`src/rtl/dmem_ctrl_pkg.sv`:
```
// ---------------------------------------------------------------------------
// dmem_ctrl_pkg
//   Shared definitions for the data-memory access controller:
//   - state_e      : controller FSM states
//   - F3_*         : funct[2:0] width/extension codes
//   - MC_*         : bit positions inside the EX/MEM mem_ctrl field
//   - is_misaligned: alignment rule for halfword/word accesses
// ---------------------------------------------------------------------------
package dmem_ctrl_pkg;

  typedef enum logic [1:0] {
    IDLE   = 2'd0,
    ACCESS = 2'd1,
    DONE   = 2'd2
  } state_e;

  localparam logic [2:0] F3_B  = 3'b000;
  localparam logic [2:0] F3_H  = 3'b001;
  localparam logic [2:0] F3_W  = 3'b010;
  localparam logic [2:0] F3_BU = 3'b100;
  localparam logic [2:0] F3_HU = 3'b101;

  localparam int MC_READ   = 0;
  localparam int MC_WRITE  = 1;
  localparam int MC_BRANCH = 2;

  // Halfwords need an even address, words a multiple of four.  Byte accesses
  // and undefined codes are never flagged.
  function automatic logic is_misaligned(input logic [2:0] f3, input logic [1:0] off);
    logic is_half;
    is_half = (f3 == F3_H) || (f3 == F3_HU);
    return (is_half && off[0]) || ((f3 == F3_W) && (off != 2'b00));
  endfunction

endpackage

```
`src/rtl/load_extend.sv`:
```
// ---------------------------------------------------------------------------
// load_extend
//   Selects the addressed byte/halfword lane of a 32-bit memory word and
//   sign- or zero-extends it according to funct[2:0].
// Ports
//   i_rdata    in  32  raw word returned by the data memory
//   i_byte_off in  2   byte offset of the original access (addr[1:0])
//   i_funct3   in  3   width/extension code (B, H, W, BU, HU)
//   o_data     out 32  extended load result
// ---------------------------------------------------------------------------
module load_extend
  import dmem_ctrl_pkg::*;
(
  input  logic [31:0] i_rdata,
  input  logic [1:0]  i_byte_off,
  input  logic [2:0]  i_funct3,
  output logic [31:0] o_data
);

  logic [31:0] w_lane;

  // Shift the addressed lane down to bit 0.
  assign w_lane = i_rdata >> {i_byte_off, 3'b000};

  always_comb begin
    // NOTE: every always_comb output gets a default first so no path leaves
    // it unassigned and no latch is inferred.
    o_data = i_rdata;
    case (i_funct3)
      F3_B:    o_data = {{24{w_lane[7]}}, w_lane[7:0]};
      F3_H:    o_data = {{16{w_lane[15]}}, w_lane[15:0]};
      F3_BU:   o_data = {24'b0, w_lane[7:0]};
      F3_HU:   o_data = {16'b0, w_lane[15:0]};
      default: o_data = i_rdata;  // W and undefined codes return the full word
    endcase
  end

endmodule

```
`src/rtl/dmem_access_ctrl.sv`:
```
// ---------------------------------------------------------------------------
// dmem_access_ctrl
//   Sequences the data-memory access of the instruction sitting in EX/MEM.
//   IDLE decodes the op and latches the request; ACCESS holds dmem_req until
//   the memory answers or the wait limit expires; DONE releases the stall for
//   one cycle so the instruction can leave EX/MEM.
// Ports
//   clk, rst     clock, synchronous active-high reset
//   mem_ctrl     [0]=MemRead [1]=MemWrite [2]=Branch (unused here)
//   addr         byte address (EX/MEM ALU result)
//   wrt_data     store data
//   funct        [2:0] access width / extension code
//   dmem_req     request, held until ready or timeout
//   dmem_we      1=write, 0=read
//   dmem_addr    word-aligned address
//   dmem_wdata   store data replicated across lanes
//   dmem_be      byte enables
//   dmem_ready   memory accepts/completes this cycle
//   dmem_rdata   read data, valid with dmem_ready
//   rd_data      extended load result (registered)
//   mem_stall    hold PC, IF/ID, ID/EX, EX/MEM
//   wb_bubble    zero MEM/WB write-back controls this cycle
//   misalign     one-cycle pulse: misaligned access dropped
//   timeout      one-cycle pulse: access abandoned
// ---------------------------------------------------------------------------
module dmem_access_ctrl
  import dmem_ctrl_pkg::*;
#(
  parameter int DATA_WIDTH = 32,
  parameter int TIMEOUT    = 15
) (
  input  logic                    clk,
  input  logic                    rst,
  input  logic [2:0]              mem_ctrl,
  input  logic [DATA_WIDTH-1:0]   addr,
  input  logic [DATA_WIDTH-1:0]   wrt_data,
  input  logic [3:0]              funct,
  output logic                    dmem_req,
  output logic                    dmem_we,
  output logic [DATA_WIDTH-1:0]   dmem_addr,
  output logic [DATA_WIDTH-1:0]   dmem_wdata,
  output logic [DATA_WIDTH/8-1:0] dmem_be,
  input  logic                    dmem_ready,
  input  logic [DATA_WIDTH-1:0]   dmem_rdata,
  output logic [DATA_WIDTH-1:0]   rd_data,
  output logic                    mem_stall,
  output logic                    wb_bubble,
  output logic                    misalign,
  output logic                    timeout
);

  generate
    if (DATA_WIDTH != 32) begin : g_bad_width
      $error("dmem_access_ctrl: DATA_WIDTH must be 32");
    end
  endgenerate

  localparam int CNT_W = (TIMEOUT > 1) ? $clog2(TIMEOUT) : 1;

  state_e                    r_state;
  logic                      r_req;
  logic                      r_we;
  logic [DATA_WIDTH-1:0]     r_addr;
  logic [DATA_WIDTH-1:0]     r_wdata;
  logic [DATA_WIDTH/8-1:0]   r_be;
  logic [DATA_WIDTH-1:0]     r_rd_data;
  logic                      r_misalign;
  logic                      r_timeout;
  logic                      r_to_flag;
  logic [CNT_W-1:0]          r_cnt;
  logic [1:0]                r_byte_off;
  logic [2:0]                r_funct3;

  logic                      w_is_read;
  logic                      w_is_write;
  logic                      w_op;
  logic [2:0]                w_funct3;
  logic                      w_misaligned;
  logic                      w_start;
  logic [DATA_WIDTH/8-1:0]   w_be;
  logic [DATA_WIDTH-1:0]     w_wdata;
  logic [DATA_WIDTH-1:0]     w_load_ext;
  logic                      w_unused;

  assign w_is_read    = mem_ctrl[MC_READ];
  assign w_is_write   = mem_ctrl[MC_WRITE];
  assign w_op         = w_is_read | w_is_write;
  assign w_funct3     = funct[2:0];
  assign w_misaligned = is_misaligned(w_funct3, addr[1:0]);
  assign w_start      = (r_state == IDLE) && w_op && !w_misaligned;
  assign w_unused     = ^{mem_ctrl[MC_BRANCH], funct[3]};

  // Store lane steering: only funct[1:0] matters for stores; anything that
  // is not a byte or halfword store is written as a full word.
  always_comb begin
    w_be    = '1;
    w_wdata = wrt_data;
    case (w_funct3[1:0])
      2'b00: begin
        w_be    = 4'b0001 << addr[1:0];
        w_wdata = {4{wrt_data[7:0]}};
      end
      2'b01: begin
        w_be    = addr[1] ? 4'b1100 : 4'b0011;
        w_wdata = {2{wrt_data[15:0]}};
      end
      default: ;
    endcase
  end

  // Extension uses the offset/code captured at issue, not the live inputs.
  load_extend u_load_extend (
    .i_rdata    (dmem_rdata),
    .i_byte_off (r_byte_off),
    .i_funct3   (r_funct3),
    .o_data     (w_load_ext)
  );

  // NOTE: state is updated with non-blocking assignments only, so every
  // register samples pre-edge values regardless of statement order.
  always_ff @(posedge clk) begin
    if (rst) begin
      r_state    <= IDLE;
      r_req      <= 1'b0;
      r_we       <= 1'b0;
      r_addr     <= '0;
      r_wdata    <= '0;
      r_be       <= '0;
      r_rd_data  <= '0;
      r_misalign <= 1'b0;
      r_timeout  <= 1'b0;
      r_to_flag  <= 1'b0;
      r_cnt      <= '0;
      r_byte_off <= '0;
      r_funct3   <= '0;
    end else begin
      // Pulses default low and are raised for exactly one cycle below.
      r_misalign <= 1'b0;
      r_timeout  <= 1'b0;
      case (r_state)
        IDLE: begin
          if (w_op) begin
            if (w_misaligned) begin
              r_misalign <= 1'b1;
            end else begin
              r_req      <= 1'b1;
              r_we       <= w_is_write;  // write wins when both bits are set
              r_addr     <= {addr[DATA_WIDTH-1:2], 2'b00};
              r_be       <= w_be;
              r_wdata    <= w_wdata;
              r_byte_off <= addr[1:0];
              r_funct3   <= w_funct3;
              r_cnt      <= '0;
              r_state    <= ACCESS;
            end
          end
        end
        ACCESS: begin
          if (dmem_ready) begin
            // Ready on the limit cycle still wins over the timeout.
            r_rd_data <= r_we ? '0 : w_load_ext;
            r_req     <= 1'b0;
            r_state   <= DONE;
          end else if (r_cnt == CNT_W'(TIMEOUT - 1)) begin
            r_req     <= 1'b0;
            r_timeout <= 1'b1;
            r_rd_data <= '0;
            r_to_flag <= 1'b1;
            r_state   <= DONE;
          end else begin
            r_cnt <= r_cnt + 1'b1;
          end
        end
        DONE: begin
          // The EX/MEM instruction leaves on this edge; no re-trigger.
          r_to_flag <= 1'b0;
          r_state   <= IDLE;
        end
        default: r_state <= IDLE;
      endcase
    end
  end

  // Stall/bubble must act in the same cycle the op is seen, so they stay
  // combinational on the state and decode.
  assign mem_stall = w_start || (r_state == ACCESS);
  assign wb_bubble = ((r_state == IDLE) && w_op) || (r_state == ACCESS) ||
                     ((r_state == DONE) && r_to_flag);

  assign dmem_req   = r_req;
  assign dmem_we    = r_we;
  assign dmem_addr  = r_addr;
  assign dmem_wdata = r_wdata;
  assign dmem_be    = r_be;
  assign rd_data    = r_rd_data;
  assign misalign   = r_misalign;
  assign timeout    = r_timeout;

endmodule

```
`config.mk`:
```
export PLATFORM = asap7
export DESIGN_NAME = dmem_access_ctrl
export DESIGN_NICKNAME = d
export VERILOG_FILES = /design/src/rtl/dmem_ctrl_pkg.sv /design/src/rtl/load_extend.sv /design/src/rtl/dmem_access_ctrl.sv
export SDC_FILE = /design/constraint.sdc
export NUM_CORES = 1
export LEC_CHECK = 0
export BUFFER_PORTS_ARGS = -buffer_cell BUFx2_ASAP7_75t_R
export CORE_MARGIN = 1
export CORE_UTILIZATION = 54
export CORNER = WC
export CTS_CLUSTER_DIAMETER = 8
export CTS_CLUSTER_SIZE = 10
export DETAILED_ROUTE_END_ITERATION = 8
export GPL_TIMING_DRIVEN = 0
export PLACE_DENSITY = 0.91
export SETUP_SLACK_MARGIN = 5.0
export SLEW_MARGIN = 10
export SYNTH_ARGS = -nofsm -noshare
export SYNTH_HDL_FRONTEND = slang
export SYNTH_SLANG_ARGS = --single-unit
```
`constraint.sdc`:
```
# times in ps, capacitances in fF
create_clock -name clk -period 630 [get_ports clk]
set_input_delay 126 -clock clk [delete_from_list [all_inputs] [get_ports clk]]
set_output_delay 126 -clock clk [all_outputs]
set_load 2 [all_outputs]
```
==> metrics.txt, run 1 <==
status=complete, no violations; commonest non-fill, non-tap cell in the layout=BUFx2; Sw Ratio=27.82%; cell repeated most along the worst path=BUFx6f; Layout Skew=about 6.6 ps; crit-path max FO=5; Hold Buf Count CTS=0; CTS tree=done; XOR/XNOR Fraction of Synth Area=0%; Worst Setup End Kind=output port; Detailed Route WL=between 2000 and 2500 microns; most frequent cells in the layout=BUFx2 (321), INVx1 (143), DFFHQNx1 (114); Via density=approximately 6.9; Pleak=around 1500 nW; Die Footprint=228.2 sq um; CP max stage delay=80 ps; Initial Util=54.77%; Clock Root Buffer=BUFx4; CP Data Required Time=between 500 and 600 ps; first-pass GRT wire length=between 3000 and 4000 microns; CP Data Arrival Time=about 480 ps; NetSw=0.1524 mW; FF-to-FF End=rd_data[23]; Worst R2R Path Depth=6; DR iter-0 viols=roughly 200; Net count, final=approximately 1.1k; Rel. slew slack=48.30%; fillers=around 870; io pins=212; clock sinks=~110; flop2flop setup slack=~87 ps; setup TNS=0 ps; number of global-route vias before repair=around 7.2k; post-placement cell area=roughly 110 sq um; DR DRC count=0; reg-to-reg startpoint=r_byte_off[1]; PwrDens=approximately 4700 nW/um^2; complex-gate fraction of the synthesized area=around 36%; Simple-Gate Fraction of Synth Area=a little over a tenth; DPL Wire Length=between 1500 and 2000 microns; CTS Buf Count=17; Routed Antenna Nets=0; largest family of logic cells by synthesized area=compound AO/OA/AOI/OAI gates; H-Tree Depth=4; Hold Worst Slack=between 50 and 60 ps; Slew @ Worst Pin=165.4 ps; share of layout cells above drive strength 1=52.50%; Port-buffer cells=206; sequential area share after synthesis=35.84%; drt first pass iters=4; adder-cell share of the synthesized area=0%; clock tree buffer depth=2; Core ar.=between 150 and 200 sq um; Worst-path clk slew=approximately 20 ps; max cap viols=0; drt wl/cell=between 1.5 and 2 microns; worst setup path class=reg -> out; setup violators final=0; Final Wtd Congestion=around 0.58; Die X=approximately 15 microns; Post-Layout Cell Count=roughly 1.1k; Fin. Hold Viols=0; register bit total from synthesis=114; Critical Path Source=r_state[1]; part of the power in registers=a little under two fifths; GRT Total Usage=about an eighth; crit path cell chain=BUFx6f > OA211x2 > BUFx6f > OA31x2 > AND2x6 > AO21x1 > BUFx2; Slowest cell on crit path=DFFHQNx1; die height=15.11 microns; Rows=48; syn avg cell area=~0.12 sq um; cells after synthesis=between 700 and 800; Final Slew Violations=0; worst skew pair latency=121 ps; CP startpoint kind=flop; CP Capture Point=mem_stall; Synth cell types=30; largest net degree at the start of global routing=17; Clock Power Share=roughly 33%; vias=a little under 8k; HP Class=in -> reg; Placed Cells=~1.1k; peak supply drop=about 1800 uV; post-layout min period=~600 ps; final instance area=around 120 sq um; Yosys warnings=1; antenna cells=0; Comb power frac=between 30% and 40%; RSZ-0062 raised after global routing=no; area grow syn2layout=24.61%; Max Fclk=approximately 1700 MHz; grt total ovfl=0; post-route clock period utilization=a little over nine tenths; Pint=just under 0.4 mW; synthesized area=approximately 93 sq um
==> worst max-delay path: cells and delay by family, from the launching register on <==
kind	cells	cell delay, ps
AOI/OAI and AO/OA	3	137
DFF	1	80
buffers and inverters	3	99
and+or+nand+nor	1	38
==> timing repair <==
action,4_1_cts,5_1_grt
endpoints found under the setup margin,1,1
endpoints found under the hold margin,0,0
setup buffers,3,1
resized for setup,1,0
pin swaps,0,0
==> cells by family (layout without fill, tap and decap cells) <==
logic type | count (synthesis) | in the layout
other | 1 | 2
AOI/OAI and AO/OA | 289 | 289
and+or+nand+nor | 113 | 113
buffers and inverters | 265 | 503
DFF | 114 | 114
==> sequential cells by signal (all words and copies together), names as in the netlist, 2 cells and up <==
register and cells:
rd_data 32, r_state 2, r_byte_off 2, dmem_be 4, dmem_wdata 32, r_cnt 4, dmem_addr 30, r_funct3 3
==> worst min-delay path by stage <==
stage,from,endpoint,slack (ps),depth (start not counted)
detailed placement,dmem_wdata[22],dmem_wdata[22],85,1
floorplan,dmem_wdata[21],dmem_wdata[21],82,1
global route,dmem_rdata[13],rd_data[13],46,2
CTS,rst,rd_data[19],49,2
finish,rst,rd_data[17],52,2
global placement,dmem_wdata[21],dmem_wdata[21],86,1
==> metrics by stage <==
stage	power, mW	setup WS, ps	utilization (%)
after floorplan	0.3300	115.6	-
after global placement	0.3700	23.63	65.32
after detailed placement	0.3715	22.57	65.32
after CTS	0.5483	18.05	68.21
after global routing	0.5631	11.78	68.25
final	0.5477	26.13	68.25
==> Yosys cell counts <==
| cell | count | area, sq um |
|---|---|---|
| AOI211x1 | 24 | 4.199 |
| BUFx8 | 1 | 0.1750 |
| TIELOx1 | 1 | 0.04374 |
| AO21x1 | 84 | 7.348 |
| OR2x2 | 4 | 0.3499 |
| AO32x1 | 1 | 0.1166 |
| AO31x2 | 3 | 0.6998 |
| AOI21x1 | 7 | 0.8165 |
| NAND2x1 | 44 | 3.849 |
| BUFx3 | 4 | 0.3499 |
| NOR2x1 | 12 | 1.050 |
| OR3x1 | 13 | 1.137 |
| OAI21x1 | 9 | 1.050 |
| BUFx6f | 3 | 0.4374 |
| OA22x2 | 8 | 1.166 |
| OA21x2 | 31 | 3.164 |
| BUFx2 | 110 | 8.019 |
| OR4x1 | 4 | 0.4082 |
| OA31x2 | 1 | 0.2187 |
| AO222x2 | 8 | 1.400 |
| AO22x1 | 16 | 2.100 |
| AND3x1 | 10 | 0.8748 |
| AND4x1 | 2 | 0.2041 |
| OA211x2 | 97 | 11.31 |
| BUFx4f | 3 | 0.3499 |
| INVx1 | 143 | 6.255 |
| AND2x2 | 23 | 2.012 |
| DFFHQNx1 | 114 | 33.24 |
| BUFx12f | 1 | 0.2624 |
| AND2x4 | 1 | 0.1458 |
==> metal layers <==
metal / up-vias / wire, microns / global-route usage, %
M7: - / 0 / 0
M6: 0 / 0 / 0
M5: 0 / 122 / 4.545
M4: 143 / 309 / 5.284
M3: 618 / 1006 / 22.52
M2: 3896 / 744 / 25.03
M1: 3043 / - / -
==> power by group through the flow <==
stage                     clock network (mW)  registers (mW)  logic (mW)
after global placement                     0           0.206       0.164
after detailed placement                   0           0.207       0.165
final                                  0.179           0.202       0.167
after floorplan                            0           0.206       0.124
after global routing                   0.187           0.202       0.174
after CTS                              0.180           0.202       0.166
==> layout make-up <==
class	count	area, sq um	area share, %
clock inverters	3	0.2187	0.1892
repair buffers	210	15.31	13.24
clock buffers	26	4.505	3.898
tie cells	2	0.08748	0.07568
well taps	96	2.799	2.422
inverters	143	6.255	5.411
multi-input cells	402	43.65	37.76
flip-flops and latches	114	33.24	28.76
plain buffers	121	9.521	8.237
Power figures use the tool's default switching activity.
==> run 2: changes to the inputs <==
--- a/config.mk
+++ b/config.mk
@@ -13,6 +13,7 @@
 export CTS_CLUSTER_SIZE = 10
 export DETAILED_ROUTE_END_ITERATION = 8
 export GPL_TIMING_DRIVEN = 0
+export MAX_ROUTING_LAYER = M5
 export PLACE_DENSITY = 0.91
 export SETUP_SLACK_MARGIN = 5.0
 export SLEW_MARGIN = 10
==> run 2 against run 1 <==
Core utilization unchanged. Critical path depth unchanged. Setup slack improved by 1.2 ps. Combinational power about the same. Fmax increased by 0.19%. Register-to-register slack got worse by 7 ps. Worst hold slack got worse by 1.6 ps. Total power about the same. Clock-buffer cell count unchanged. Non-clock buffer count unchanged. Clock power about the same. Highest routed layer unchanged. Die area unchanged.
==> metrics.txt, run 2 (synthesized netlist as in run 1, its figures left out) <==
status=complete, no violations; Power Total=0.5476 mW (about the same); final instance area=115.6 sq um (unchanged); Fin. Hold Viols=0 (unchanged); Port-buffer cells=206 (unchanged); Worst Setup End Kind=output port; flop2flop setup slack=80 ps (-7 ps); DPL Wire Length=1724 microns (unchanged); cell repeated most along the worst path=BUFx6f; Via density=6.967 (+1.1%); FF-to-FF End=rd_data[23]; post-route clock period utilization=95.67% (-0.19 points); hold path startpoint=rst; Rows=48 (unchanged); most frequent cells in the layout=BUFx2 (321), INVx1 (143), DFFHQNx1 (114); commonest non-fill, non-tap cell in the layout=BUFx2; crit-path max FO=5 (unchanged); Die X=15.11 microns (unchanged); CP max stage delay=79 ps (about the same); clock sinks=114 (unchanged); Slowest cell on crit path=DFFHQNx1; Routed Antenna Nets=0 (unchanged); largest net degree at the start of global routing=17 (unchanged); vias=7782 (+1.1%); area grow syn2layout=24.61% (unchanged); Core ar.=169.4 sq um (unchanged); Hold Worst Slack=50.66 ps (-1.566 ps); max cap viols=0 (unchanged); DR DRC count=0 (unchanged); peak supply drop=1787 uV (about the same); Slew @ Worst Pin=168.5 ps (+3.115 ps); Rel. slew slack=47.33% (-0.97 points); crit path cell chain=BUFx6f > OA211x2 > BUFx6f > OA31x2 > AND2x6 > AO21x1 > BUFx2; largest delay contributor family on the critical path=compound AO/OA/AOI/OAI gates; PwrDens=4737 nW/um^2 (about the same); worst hold endpoint=rd_data[19]; H-Tree Depth=4 (unchanged); reg-to-reg startpoint=r_byte_off[1]; worst skew pair latency=122 ps (about the same); share of layout cells above drive strength 1=52.50% (unchanged); Die Footprint=228.2 sq um (unchanged); number of global-route vias before repair=7230 (-0.19%); RSZ-0062 raised after global routing=no; Worst R2R Path Depth=6 (unchanged); drt wl/cell=1.960 microns (+0.27%); WHS Path Cells=2 (unchanged); Net count, final=1117 (unchanged); Layout Skew=6.886 ps (+0.2805 ps); Final Slew Violations=0 (unchanged); first-pass GRT wire length=3435 microns (+0.12%); Initial Util=54.77% (unchanged); antenna cells=0 (unchanged); CP Data Required Time=504 ps (about the same); setup violators final=0 (unchanged); Clock Root Buffer=BUFx4; Pleak=1462 nW (unchanged); clock tree buffer depth=2 (unchanged); die height=15.11 microns (unchanged); Hold Buf Count CTS=0 (unchanged); Detailed Route WL=2189 microns (+0.27%); Final Wtd Congestion=0.6207 (+6.2%); post-layout min period=602.7 ps (-1.170 ps); Max Fclk=1659 MHz (+0.19%); io pins=212 (unchanged); CTS Buf Count=17 (unchanged); CP Data Arrival Time=477 ps (about the same); worst setup path class=reg -> out; CP startpoint kind=flop; fin worst setup slack=27.30 ps (+1.170 ps); crit path buf inv count=3 (unchanged); worst slack at placement=22.50 ps (-0.06480 ps); setup TNS=0 ps (unchanged); GRT Total Usage=15.25% (+3.5 points); post-placement cell area=110.6 sq um (unchanged); Worst-path clk slew=20 ps (about the same); HP Class=in -> reg; drt first pass iters=4 (unchanged); CTS tree=done; grt total ovfl=0 (unchanged); DR iter-0 viols=192 (-1.5%)
run 2: cell counts in the layout (fill, tap and decap cells not counted):
No cell type changed its count.
run 2: report_power, final:
part	total, mW	leakage (nW)	internal (mW)	switching [mW]
Combinational	0.167	1060	0.0866	0.0792
Clock	0.179	92.5	0.113	0.0662
Sequential	0.202	312	0.194	0.00683
Total	0.548	1460	0.394	0.152
run 2: per-stage QoR:
stage	util, %	cells
final	68.25	1117
after global routing	68.25	1117
after CTS	68.21	1116
after detailed placement	65.32	1085
after global placement	65.32	1085
after floorplan	-	783
run 2: worst max path at each step:
stage | start | endpoint | slack, ps | cells past startpoint
2_1_floorplan | mem_ctrl[1] | mem_stall | 116 | 6
3_3_place_gp | funct[1] | mem_stall | 24 | 8
3_5_place_dp | funct[1] | mem_stall | 23 | 8
4_1_cts | r_state[1] | mem_stall | 18 | 7
5_1_grt | r_state[1] | mem_stall | 12 | 7
6_report | r_state[1] | mem_stall | 27 | 7
run 2: cell type report:
cell class | instances | area (sq um)
Inverter | 143 | 6.255
Clock buffer | 26 | 4.505
Sequential cell | 114 | 33.24
Buffer | 121 | 9.521
Multi-Input combinational cell | 402 | 43.65
Tie cell | 2 | 0.08748
Tap cell | 96 | 2.799
Timing Repair Buffer | 210 | 15.31
Clock inverter | 3 | 0.2187
Fill cell | 865 | 53.77
run 2: repair_timing:
| action | CTS | global route |
|---|---|---|
| gates cloned | 0 | 0 |
| setup buffers | 3 | 1 |
| resized for setup | 1 | 0 |
| endpoints found under the hold margin | 0 | 0 |
| setup endpoints to repair | 1 | 1 |
run 2: layer usage:
metal  vias up  GRT usage [%]  routed length [microns]
M4         144          5.059                      282
M1        3043              -                        -
M6           0              -                        0
M2        3971          25.28                      772
M7           -              -                        0
M3         624          22.60                     1014
M5           0          4.472                      120
==> run 3: changes to the inputs <==
--- a/config.mk
+++ b/config.mk
@@ -5,9 +5,12 @@
 export SDC_FILE = /design/constraint.sdc
 export NUM_CORES = 1
 export LEC_CHECK = 0
+export ABC_AREA = 1
 export BUFFER_PORTS_ARGS = -buffer_cell BUFx2_ASAP7_75t_R
+export CELL_PAD_IN_SITES_DETAIL_PLACEMENT = 2
+export CELL_PAD_IN_SITES_GLOBAL_PLACEMENT = 2
 export CORE_MARGIN = 1
-export CORE_UTILIZATION = 54
+export CORE_UTILIZATION = 33
 export CORNER = WC
 export CTS_CLUSTER_DIAMETER = 8
 export CTS_CLUSTER_SIZE = 10
==> run 3 against run 2 <==
Cell area increased by 6.0%. Final cell count grew 7.5%. Wire length increased by 29%.
==> metrics.txt, run 3 <==
largest family of logic cells by synthesized area=compound AO/OA/AOI/OAI gates; Detailed Route WL=2815 microns (+29%); Rows=63 (+31%); syn avg cell area=0.1169 sq um (-1.4%); crit-path max FO=10 (+5); peak supply drop=1493 uV (-16%); drt wl/cell=2.344 microns (+20%); CP max stage delay=43 ps (-36 ps); complex-gate fraction of the synthesized area=34.22% (-2.0 points); max cap viols=0 (unchanged); Initial Util=33.36% (-21 points); area share of the leading cell type in the synthesized netlist=34.22% (-1.6 points); Yosys warnings=1 (unchanged); GRT Total Usage=12.27% (-3.0 points); first-pass GRT wire length=4276 microns (+24%); setup violators final=0 (unchanged); Net count, final=1168 (+4.6%); Routed Antenna Nets=0 (unchanged); worst setup path class=in -> out; XOR/XNOR Fraction of Synth Area=0% (unchanged); largest delay contributor family on the critical path=buffers and inverters; status=complete, no violations; CTS tree=done; Simple-Gate Fraction of Synth Area=19.68% (+8.9 points); share of layout cells above drive strength 1=35.07% (-17 points); Async SR Flop Fraction=0% (unchanged); sequential area share after synthesis=34.22% (-1.6 points); post-synth top area cell=DFFHQNx1; clock sinks=114 (unchanged); area grow syn2layout=26.16%; CP Data Required Time=504 ps (about the same); CTS Buf Count=17 (unchanged); most frequent cells in the layout=BUFx2 (246), INVx1 (138), AOI21x1 (124); Die X=19.16 microns (+27%); DR DRC count=0 (unchanged); Via density=6.425 (-7.8%); final core utilization=42.09% (-26 points); largest net degree at the start of global routing=20 (+3); Slew @ Worst Pin=144.2 ps (-24.35 ps); CP startpoint kind=primary input; commonest non-fill, non-tap cell in the layout=BUFx2; Power Total=0.5564 mW (+1.6%); cells after synthesis=831 (+6.3%); Rel. slew slack=54.94% (+7.6 points); main flop type after synthesis=DFFHQNx1; crit path cell chain=BUFx2 > INVx2 > NOR2x2 > NAND2x1 > OAI21x1 > NOR2x2 > INVx2 > BUFx6f > NAND2x1 > BUFx2; Die Footprint=367.0 sq um (+61%); post-layout min period=592.7 ps (-10.04 ps); Clock Root Buffer=BUFx4; most common cell in the netlist=INVx1; HP Class=in -> reg; post-route clock period utilization=94.07% (-1.6 points); Worst-path clk slew=25 ps (+5 ps); drt first pass iters=4 (unchanged); Max Fclk=1687 MHz (+1.7%); top cells by area, synth=DFFHQNx1 (34%), AOI21x1 (15%), NAND2x1 (11%); vias=7717 (-0.84%); Core ar.=291.2 sq um (+72%); DPL Wire Length=2295 microns (+33%); antenna cells=0 (unchanged); H-Tree Depth=4 (unchanged); DR iter-0 viols=132 (-31%); PwrDens=4540 nW/um^2 (-4.2%); Fin. Hold Viols=0 (unchanged); Pleak=1518 nW (+3.8%); setup TNS=0 ps (unchanged); clock tree buffer depth=2 (unchanged); register bit total from synthesis=114 (unchanged); Layout Skew=8.420 ps (+1.534 ps); flop2flop setup slack=197 ps (+117 ps); Synth cell types=25 (-17%); CP Data Arrival Time=467 ps (-10 ps); io pins=212 (unchanged); Worst Setup End Kind=output port; RSZ-0062 raised after global routing=no; Port-buffer cells=207 (+0.49%); Final Slew Violations=0 (unchanged); worst skew pair latency=124 ps (+2 ps); crit path buf inv count=5 (+2); fillers=1962 (+130%); synthesized area=97.15 sq um (+4.7%); adder-cell share of the synthesized area=0% (unchanged); number of global-route vias before repair=8055 (+11%); Post-synth top cells=INVx1 (138), AOI21x1 (124), NAND2x1 (119); grt total ovfl=0 (unchanged); die height=19.16 microns (+27%); Final Wtd Congestion=0.6085 (-2.0%); Hold Buf Count CTS=0 (unchanged); Slowest cell on crit path=BUFx6f
## run 3: routing by layer
layer  part of all wire (%)  wire (microns)  vias up  track usage [%]
M3                       48            1353      371            19.65
M1                        -               -     3098                -
M2                       38            1074     4138            18.85
M7                        0               0        -                -
M4                      9.9             278      110            4.768
M5                      3.9             109        0            2.566
M6                        0               0        0                -
## run 3: worst min-delay path: cells and delay by family
| kind | cells | cell delay, ps |
|---|---|---|
| AOI/OAI and AO/OA | 1 | 14 |
| buffers and inverters | 1 | 24 |
| and+or+nand+nor | 1 | 18 |
## run 3: area by class of cell
type	instances	area, sq um	area share (%)
clock buffers	19	4.010	3.271
flip-flops and latches	114	33.24	27.12
tie cells	2	0.08748	0.07138
repair buffers	212	15.45	12.61
plain buffers	55	5.220	4.259
inverters	142	6.284	5.127
clock inverters	13	2.231	1.820
multi-input cells	518	52.36	42.72
well taps	126	3.674	2.998
## run 3: final timing paths
kind	to	cells after the start	startpoint
max	mem_stall	10	funct[0]
min	dmem_addr[21]	3	addr[21]
max reg2reg	rd_data[22]	7	r_state[0]
min reg2reg	dmem_req	3	dmem_req
## run 3: repair_timing
item / in CTS / in global routing
hold endpoints to repair: 0 / 0
resized for setup: 1 / 2
setup endpoints to repair: 2 / 1
pin swaps: 0 / 1
setup buffers: 0 / 5
## run 3: report_power, final
part | total [mW] | switching [mW] | internal, mW
Sequential | 0.195 | 0.00496 | 0.190
Combinational | 0.157 | 0.0938 | 0.0616
Clock | 0.205 | 0.0885 | 0.116
Total | 0.556 | 0.187 | 0.368
## run 3: cells by family after synthesis
group | after synthesis
and+or+nand+nor | 212
AOI/OAI and AO/OA | 306
DFF | 114
buffers and inverters | 198
other | 1
## run 3: per-stage QoR
step           cells  instance area, sq um  hold WS (ps)  setup WS (ps)
2_1_floorplan    832                 97.19         94.97          138.8
3_3_place_gp    1165                 116.0         92.94          15.09
3_5_place_dp    1165                 116.0         93.91          10.77
4_1_cts         1196                 122.2         34.22          6.176
5_1_grt         1201                 122.6         30.01          10.68
6_report        1201                 122.6         38.32          37.34
